**src/rtl/hazard_forward_unit_pkg.sv**
```systemverilog
// Shared types and constants for the hazard/forwarding unit: the tracked
// in-flight stage entry, forwarding mode encodings and the ID operand-use helper.
package hazard_forward_unit_pkg;

  localparam int unsigned ENTRY_AW = 5;

  localparam logic FWD_MODE   = 1'b1;
  localparam logic STALL_MODE = 1'b0;

  localparam logic [1:0] BR_TYPE_BNE = 2'b10;

  typedef struct packed {
    logic                v;
    logic [ENTRY_AW-1:0] dest;
    logic                wb;
    logic                ld;
    logic [ENTRY_AW-1:0] src1;
    logic [ENTRY_AW-1:0] src2;
    logic                use2;
  } stage_entry_t;

  // BNE compares both registers, so it reads src2 like R-type and stores do.
  function automatic logic uses_src2(input logic is_rtype, input logic is_store,
                                     input logic [1:0] br_type);
    return is_rtype | is_store | (br_type == BR_TYPE_BNE);
  endfunction

endpackage

```
**src/rtl/hazard_forward_unit_match.sv**
```systemverilog
// Per-stage comparator: decides whether one tracked stage blocks the ID
// instruction and whether it can feed either EXE operand.
module hazard_match
  import hazard_forward_unit_pkg::*;
#(
  parameter int unsigned STAGE    = 0,
  parameter int unsigned DEPTH    = 3,
  parameter int unsigned LOAD_LAT = 2
) (
  input  logic                v,
  input  logic                wb,
  input  logic                ld,
  input  logic [ENTRY_AW-1:0] dest,
  input  logic [ENTRY_AW-1:0] id_src1,
  input  logic [ENTRY_AW-1:0] id_src2,
  input  logic                id_use2,
  input  logic [ENTRY_AW-1:0] exe_src1,
  input  logic [ENTRY_AW-1:0] exe_src2,
  input  logic                exe_use2,
  output logic                stall_only_hit,
  output logic                load_use_hit,
  output logic                fwd1_ok,
  output logic                fwd2_ok
);

  localparam logic IN_STALL_WIN = (STAGE + 2 <= DEPTH);
  // A load at stage k sits at k+1 once the consumer reaches EXE, so the
  // interlock only has to cover stages whose successor is not yet forwardable.
  localparam logic IN_LOAD_WIN  = (STAGE + 1 < LOAD_LAT);
  localparam logic CAN_FWD      = (STAGE >= 1);
  localparam logic LOAD_READY   = (STAGE >= LOAD_LAT);

  logic writer;
  logic id_match;
  logic fwd_src_ok;

  always_comb begin
    writer         = v & wb & (dest != '0);
    id_match       = writer & ((dest == id_src1) | (id_use2 & (dest == id_src2)));
    stall_only_hit = IN_STALL_WIN & id_match;
    load_use_hit   = IN_LOAD_WIN & id_match & ld;
    fwd_src_ok     = CAN_FWD & writer & (~ld | LOAD_READY);
    fwd1_ok        = fwd_src_ok & (dest == exe_src1);
    fwd2_ok        = fwd_src_ok & exe_use2 & (dest == exe_src2);
  end

endmodule

```
**src/rtl/hazard_forward_unit.sv**
```systemverilog
// Hazard detection and EXE operand forwarding over a shift register of
// in-flight instructions, with load-use interlock and a saturating stall counter.
module hazard_forward_unit
  import hazard_forward_unit_pkg::*;
#(
  parameter int unsigned AW       = 5,
  parameter int unsigned DW       = 32,
  parameter int unsigned DEPTH    = 3,
  parameter int unsigned LOAD_LAT = 2,
  parameter int unsigned CNT_W    = 16
) (
  input  logic                clk,
  input  logic                rst,
  input  logic                id_valid,
  input  logic [AW-1:0]       id_src1,
  input  logic [AW-1:0]       id_src2,
  input  logic                id_use2,
  input  logic [AW-1:0]       id_dest,
  input  logic                id_wb_en,
  input  logic                id_mem_r_en,
  input  logic                fwd_en,
  input  logic                freeze,
  input  logic                flush,
  input  logic [DEPTH*DW-1:0] stage_result,
  output logic                stall,
  output logic                fwd1_hit,
  output logic                fwd2_hit,
  output logic [DW-1:0]       fwd1_val,
  output logic [DW-1:0]       fwd2_val,
  output logic [CNT_W-1:0]    stall_cycles
);

  if (AW != ENTRY_AW) begin : g_bad_aw
    $error("hazard_forward_unit: AW must equal ENTRY_AW");
  end
  if (DEPTH < 2) begin : g_bad_depth
    $error("hazard_forward_unit: DEPTH must be at least 2");
  end
  if (LOAD_LAT < 1 || LOAD_LAT >= DEPTH) begin : g_bad_lat
    $error("hazard_forward_unit: LOAD_LAT must be in 1..DEPTH-1");
  end

  stage_entry_t     entries [DEPTH];
  stage_entry_t     id_entry;
  logic             issue;
  logic [DEPTH-1:0] stall_only_vec;
  logic [DEPTH-1:0] load_use_vec;
  logic [DEPTH-1:0] fwd1_vec;
  logic [DEPTH-1:0] fwd2_vec;

  for (genvar k = 0; k < DEPTH; k++) begin : g_stage
    hazard_match #(
      .STAGE    (k),
      .DEPTH    (DEPTH),
      .LOAD_LAT (LOAD_LAT)
    ) u_match (
      .v              (entries[k].v),
      .wb             (entries[k].wb),
      .ld             (entries[k].ld),
      .dest           (entries[k].dest),
      .id_src1        (id_src1),
      .id_src2        (id_src2),
      .id_use2        (id_use2),
      .exe_src1       (entries[0].src1),
      .exe_src2       (entries[0].src2),
      .exe_use2       (entries[0].use2),
      .stall_only_hit (stall_only_vec[k]),
      .load_use_hit   (load_use_vec[k]),
      .fwd1_ok        (fwd1_vec[k]),
      .fwd2_ok        (fwd2_vec[k])
    );
  end

  always_comb begin
    stall = 1'b0;
    case (fwd_en)
      FWD_MODE:   stall = id_valid & (|load_use_vec);
      STALL_MODE: stall = id_valid & (|stall_only_vec);
    endcase
  end

  always_comb begin
    issue    = id_valid & ~stall & ~flush;
    id_entry = '{v: 1'b1, dest: id_dest, wb: id_wb_en, ld: id_mem_r_en,
                 src1: id_src1, src2: id_src2, use2: id_use2};
  end

  // Scan oldest to youngest so the youngest producer overwrites older ones.
  always_comb begin
    fwd1_hit = 1'b0;
    fwd2_hit = 1'b0;
    fwd1_val = '0;
    fwd2_val = '0;
    if (fwd_en && entries[0].v) begin
      for (int k = DEPTH - 1; k >= 0; k--) begin
        if (fwd1_vec[k]) begin
          fwd1_hit = 1'b1;
          fwd1_val = stage_result[k*DW +: DW];
        end
        if (fwd2_vec[k]) begin
          fwd2_hit = 1'b1;
          fwd2_val = stage_result[k*DW +: DW];
        end
      end
    end
  end

  always_ff @(posedge clk or negedge rst) begin
    if (!rst) begin
      for (int k = 0; k < DEPTH; k++) begin
        entries[k] <= '0;
      end
    end else if (!freeze) begin
      entries[0] <= issue ? id_entry : '0;
      for (int k = 1; k < DEPTH; k++) begin
        entries[k] <= entries[k-1];
      end
    end
  end

  always_ff @(posedge clk or negedge rst) begin
    if (!rst) begin
      stall_cycles <= '0;
    end else if (stall && !freeze && !flush && (stall_cycles != '1)) begin
      stall_cycles <= stall_cycles + 1'b1;
    end
  end

endmodule

```
**config.mk**
```make
export PLATFORM = asap7
export DESIGN_NAME = hazard_forward_unit
export DESIGN_NICKNAME = d
export VERILOG_FILES = /design/src/rtl/hazard_forward_unit_pkg.sv /design/src/rtl/hazard_forward_unit_match.sv /design/src/rtl/hazard_forward_unit.sv
export SDC_FILE = /design/constraint.sdc
export NUM_CORES = 1
export LEC_CHECK = 0
export BUFFER_PORTS_ARGS = -buffer_cell BUFx2_ASAP7_75t_R
export CORE_MARGIN = 1
export CORE_UTILIZATION = 35
export CORNER = BC
export DETAILED_ROUTE_END_ITERATION = 10
export PLACE_DENSITY = 0.64
export SLEW_MARGIN = 20
export SYNTH_ARGS = -nofsm -noshare
export SYNTH_HDL_FRONTEND = slang
export SYNTH_HIERARCHICAL = 1
export SYNTH_MINIMUM_KEEP_SIZE = 0
export SYNTH_SLANG_ARGS = --single-unit
export TNS_END_PERCENT = 20
```
**constraint.sdc**
```tcl
# times in ps, capacitances in fF
create_clock -name clk -period 325 [get_ports clk]
set_input_delay 0 -clock clk [delete_from_list [all_inputs] [get_ports clk]]
set_output_delay 0 -clock clk [all_outputs]
set_load 5 [all_outputs]
```
==> flow_summary.json, run 1 <==
{
  "hold_violations": 0,
  "synthCells": 468,
  "clk_path_buf_depth": 2,
  "port_buffers": 202,
  "place_congestion": 0.5903,
  "areaGrowthSynthToFinish_pct": 34.32,
  "route.vias.total": 6265,
  "startpoint": "entries[35]",
  "fillers": 965,
  "peakVddDrop_v": 0.002797,
  "status": "completed",
  "cts_buffers": 5,
  "p_sw_frac": 0.3737,
  "die-area_um2": 239.0,
  "syn-cell-area_um2": 63.42,
  "hold_start": "id_src1[3]",
  "finalCritPeriodShare": 0.9727,
  "path_common_cell": "AND4x1",
  "setup_viol": 0,
  "yosysWarnings": 35,
  "seqPwrFrac": 0.364,
  "placed_cell_area_um2": 80.19,
  "place_hpwl_um": 1376,
  "hold_depth": 4,
  "via_per_inst": 7.441,
  "cts_tree": "done",
  "grt-ovfl-total": 0,
  "critPathMaxFanout": 32,
  "dr.pass1.iters": 5,
  "drcViolationCount": 0,
  "setup_ws_ps": 8.872,
  "p_sw_mw": 0.2234,
  "core_region_area_um2": 177.2,
  "grt_max_degree": 65,
  "wl_um": 1868,
  "rr_startpoint": "entries[36]",
  "postRouteAntennaNets": 0,
  "finClkSkew_ps": 2.615,
  "critical_path_arrival_ps": 316,
  "drv_slew": 0,
  "track_usage": 0.09105,
  "tns_ps": 0,
  "clock-sinks": 50,
  "min_to": "entries[47]",
  "min_period_ps": 316.1,
  "required_ps": 325,
  "worstHoldPathType": "primary input to register",
  "grt_pass1_vias": 5783,
  "cp_top_family": "simple AND/OR/NAND/NOR gates",
  "clk_latency_ps": 43,
  "die_y_um": 15.46,
  "maxCapViolCount": 0,
  "grt_pass1_wl_um": 2896,
  "power_leakage_nw": 47.89,
  "worst_slew_pin_slew_ps": 169.3,
  "worstPathCellList": "INVx2 -> BUFx3 -> OR5x1 -> AND4x1 -> AND4x1 -> INVx1 -> AND2x4 -> AO221x1 -> OA211x2 -> BUFx2",
  "r2r_setup_slack_ps": 22,
  "drive_above_1_share": 0.5605,
  "dp_slack_ps": 20.90,
  "critPathSlowestCell": "DFFASRHQNx1",
  "power.share.clock": 0.192,
  "cp_slowest_stage_delay_ps": 48,
  "rr_worst_depth": 10,
  "clockRootBuffer": "BUFx4",
  "worstSetupPathType": "register to output port",
  "comb_power_share": 0.444,
  "crit_path_start_kind": "register",
  "synth.avg_cell_area_um2": 0.1355,
  "drtIter0Drc": 270,
  "relSlewSlack": 0.4709,
  "fin_area_um2": 85.19,
  "p_int_mw": 0.3744,
  "p_per_area_nw_per_um2": 7018,
  "max_freq_mhz": 3163,
  "fin_nets": 864,
  "reg2reg_to": "stall_cycles[12]",
  "clkTransAtPathRegs_ps": 19,
  "endpoint_kind": "output port",
  "cts-htree-levels": 2,
  "antenna_cells": 0,
  "start_util": 0.3580,
  "ios": 203,
  "wl_per_cell_um": 2.219,
  "cp_num_buf_inv": 4,
  "die_w_um": 15.46,
  "hold_slack_ps": 3.152,
  "rows": 49
}
[timing repair]
action / in CTS / in global routing
gates cloned: 0 / 0
endpoints found under the hold margin: 68 / 3
setup endpoints to repair: 64 / 59
hold buffers: 52 / 3
setup buffers: 0 / 2
gates resized for setup: 2 / 3
[per-layer routing]
layer | up-vias | GRT usage | wire length [um] | part of all wire
M3 | 614 | 0.1868 | 910 | 0.49
M4 | 102 | 0.02429 | 224 | 0.12
M2 | 3278 | 0.2034 | 646 | 0.35
M7 | - | 0 | 0 | 0
M1 | 2271 | - | - | -
M6 | 0 | 0 | 0 | 0
M5 | 0 | 0.02813 | 86 | 0.046
[tightest hold or removal path, stage by stage]
cell and delay [ps]:
BUFx2 10, BUFx2 17, BUFx2 16, AO32x1 16
[metrics by stage]
step | cells | utilization | power, mW
6_report | 842 | 0.4808 | 0.5979
5_1_grt | 842 | 0.4808 | 0.6173
4_1_cts | 837 | 0.4784 | 0.5942
3_5_place_dp | 778 | 0.4526 | 0.4703
3_3_place_gp | 778 | 0.4526 | 0.4671
2_1_floorplan | 519 | - | 0.3979
[layout by cell type (no fill, tap or decap), drive strengths merged]
cell,count
AND2,8
AND3,3
AND4,11
AND5,5
AO21,4
AO211,1
AO22,1
AO221,64
AO32,19
AOI21,1
AOI22,2
BUF,272
DFFASRHQN,50
INV,63
NAND2,16
NOR2,8
NOR3,2
OA21,20
OA211,65
OA222,1
OA33,1
OAI21,2
OR2,6
OR3,9
OR4,5
OR5,6
TIEHI,50
TIELO,5
XNOR2,44
[state kept, by name, indices dropped and copies added (netlist names)]
name	count
entries	34
stall_cycles	16
[worst max path at each step]
| stage | to | slack, ps | cells after the start |
|---|---|---|---|
| floorplan | stall_cycles[13] | 42 | 11 |
| finish | fwd1_val[29] | 9 | 10 |
| CTS | fwd2_val[8] | 7 | 10 |
| detailed placement | stall_cycles[12] | 21 | 10 |
| global route | fwd1_val[29] | -0.03 | 10 |
| global placement | stall_cycles[12] | 26 | 10 |
[final cells by class]
type | instances | area [um^2] | share of cell area
Timing Repair Buffer | 265 | 19.44 | 0.2281
Tap cell | 98 | 2.858 | 0.03354
Inverter | 63 | 2.799 | 0.03286
Clock buffer | 7 | 0.6561 | 0.007702
Tie cell | 55 | 2.406 | 0.02824
Sequential cell | 50 | 18.95 | 0.2225
Multi-Input combinational cell | 304 | 38.08 | 0.4470
[power by group through the flow]
stage / registers (mW) / clock network, mW / logic (mW)
final: 0.218 / 0.115 / 0.266
after global routing: 0.219 / 0.123 / 0.275
after CTS: 0.217 / 0.117 / 0.260
after detailed placement: 0.222 / 0 / 0.248
after global placement: 0.222 / 0 / 0.245
after floorplan: 0.219 / 0 / 0.179
(Power assumes the default switching activity.)
==> inputs of run 2 (changes only) <==
CORE_UTILIZATION = 25   (was 35)
PLACE_DENSITY = 0.5   (was 0.64)
SYNTH_HIERARCHICAL = default   (was 1)
SYNTH_MINIMUM_KEEP_SIZE = default   (was 0)
==> flow_summary.json, run 2 <==
{
  "rows": 57,
  "relSlewSlack": 0.4238,
  "finalCritPeriodShare": 0.9634,
  "track_usage": 0.06401,
  "dr.pass1.iters": 4,
  "grt_pass1_wl_um": 2568,
  "drive_above_1_share": 0.6170,
  "min_period_ps": 313.1,
  "critPathSlowestCell": "DFFASRHQNx1",
  "synthCells": 482,
  "fillers": 1212,
  "power_leakage_nw": 51.45,
  "fin_area_um2": 82.76,
  "worstSetupPathType": "register to output port",
  "synth_top_area_frac": 0.3104,
  "antenna_cells": 0,
  "worst_slew_pin_slew_ps": 184.4,
  "crit_path_start_kind": "register",
  "hold_violations": 0,
  "setup_viol": 0,
  "clk_path_buf_depth": 2,
  "cts-htree-levels": 2,
  "grt-ovfl-total": 0,
  "synth.largest_area_cell": "DFFASRHQNx1",
  "reg.largest.list": "entries (34), stall_cycles (16)",
  "postRouteAntennaNets": 0,
  "ys_seq_area_frac": 0.3104,
  "place_hpwl_um": 1248,
  "grt_max_degree": 51,
  "wl_per_cell_um": 1.920,
  "syn-cell-area_um2": 61.06,
  "drcViolationCount": 0,
  "maxCapViolCount": 0,
  "yosysMostFrequentCell": "AND2x2",
  "yosysWarnings": 1,
  "worstHoldPathType": "primary input to register",
  "clk_latency_ps": 44,
  "layout_common_cells": "BUFx2, AND2x2, AO21x1",
  "max_freq_mhz": 3194,
  "clock-sinks": 50,
  "finClkSkew_ps": 3.194,
  "largest-register": "entries",
  "worstPathCellList": "BUFx3 -> XOR2x2 -> OR4x1 -> OR3x1 -> NOR2x1 -> OA211x2 -> AND2x2 -> BUFx2",
  "ys_types": 39,
  "grt_pass1_vias": 5051,
  "via_per_inst": 5.934,
  "synth_area_leaders": "DFFASRHQNx1, AND2x2, AO21x1",
  "cp_slowest_stage_delay_ps": 57,
  "clockRootBuffer": "BUFx4",
  "rsz0062_at_grt": "no",
  "place_congestion": 0.5224,
  "critical_path_arrival_ps": 313,
  "critPathMaxFanout": 33,
  "cts_buffers": 5,
  "fin_nets": 871,
  "p_per_area_nw_per_um2": 5863,
  "core_region_area_um2": 239.3,
  "ios": 203,
  "drv_slew": 0,
  "drtIter0Drc": 114,
  "placed_cell_area_um2": 76.85,
  "synth.avg_cell_area_um2": 0.1267,
  "tns_ps": 0,
  "required_ps": 325,
  "die_w_um": 17.63,
  "die-area_um2": 310.7,
  "peakVddDrop_v": 0.002489,
  "cts_tree": "done",
  "largest_register_ffs": 34,
  "wl_um": 1663,
  "synth_async_sr_flop_share": 1.000,
  "areaGrowthSynthToFinish_pct": 35.53,
  "port_buffers": 170,
  "die_y_um": 17.63,
  "status": "completed",
  "endpoint_kind": "output port",
  "synth_common_cells": "AND2x2, AO21x1, DFFASRHQNx1",
  "route.vias.total": 5139,
  "final_common_cell": "BUFx2",
  "synth_flop_cell": "DFFASRHQNx1",
  "start_util": 0.2551,
  "ys_ff_latch": 50,
  "clkTransAtPathRegs_ps": 21
}
run 2: worst paths after layout:
kind                                  start               end  slack (ps)  cells after the start
max                             entries[32]      fwd2_val[19]          12                      8
min                                id_wb_en       entries[50]           4                      5
max reg2reg                 stall_cycles[1]   stall_cycles[6]          46                      7
min reg2reg                stall_cycles[15]  stall_cycles[15]          40                      1
max in group asynchronous               rst       entries[36]         273                      3
min in group asynchronous               rst  stall_cycles[14]           5                      3
run 2: layout make-up:
cell class | instances | area [um^2] | share of cell area
clock inverter | 1 | 0.07290 | 0.0008809
tie | 50 | 2.187 | 0.02643
clock buffer | 7 | 0.6561 | 0.007928
timing repair buffer | 244 | 18.18 | 0.2197
tap | 114 | 3.324 | 0.04017
multi-input combinational | 359 | 37.59 | 0.4542
sequential | 50 | 18.95 | 0.2290
inverter | 41 | 1.793 | 0.02167
run 2: kinds of logic (layout without fill, tap and decap cells):
group / Yosys count / count (layout) / share of synthesized area
other: 1 / 50 / 0.0007163
AOI/OAI and AO/OA: 110 / 111 / 0.1774
xor gates and xnor gates: 51 / 51 / 0.1361
and+or+nand+nor: 197 / 197 / 0.3001
DFF: 50 / 50 / 0.3104
buffers and inverters: 73 / 293 / 0.07521
run 2: per-layer routing:
layer / vias to the layer above / routed length, um / global-route usage
M7: - / 0 / 0
M6: 0 / 0 / 0
M5: 0 / 71 / 0.01640
M4: 79 / 179 / 0.01917
M3: 303 / 768 / 0.1293
M2: 2698 / 643 / 0.1468
M1: 2059 / - / -
run 2: metrics by stage:
stage / util / hold slack, ps / setup slack [ps] / cells / power [mW]
6_report: 0.3458 / 3.652 / 11.91 / 866 / 0.4852
5_1_grt: 0.3458 / 4.269 / 0.4877 / 866 / 0.5033
4_1_cts: 0.3421 / 0.1320 / 1.881 / 856 / 0.4833
3_5_place_dp: 0.3211 / 16.81 / 34.05 / 790 / 0.3482
3_3_place_gp: 0.3211 / 16.62 / 33.76 / 790 / 0.3468
2_1_floorplan: - / -16.90 / 77.59 / 531 / 0.3067
run 2: repair_timing:
| action | CTS | global route |
|---|---|---|
| cloned | 1 | 0 |
| hold buffers | 55 | 2 |
| setup buffers | 2 | 8 |
| endpoints found under the setup margin | 33 | 64 |
| gates resized for setup | 0 | 1 |
| hold endpoints to repair | 75 | 6 |
| pin swaps | 1 | 1 |
run 2: critical path, delay by kind of cell, from the launching register on:
family	cells	cell delay [ps]
buffers and inverters	2	43
XOR/XNOR	1	19
AO/OA/AOI/OAI	1	47
flip-flops	1	57
AND/OR/NAND/NOR	4	85
run 2: power by group:
part	leakage (nW)	internal (mW)	switching, mW
logic	45.4	0.104	0.0678
registers	5.56	0.178	0.0157
clock network	0.516	0.0466	0.0732
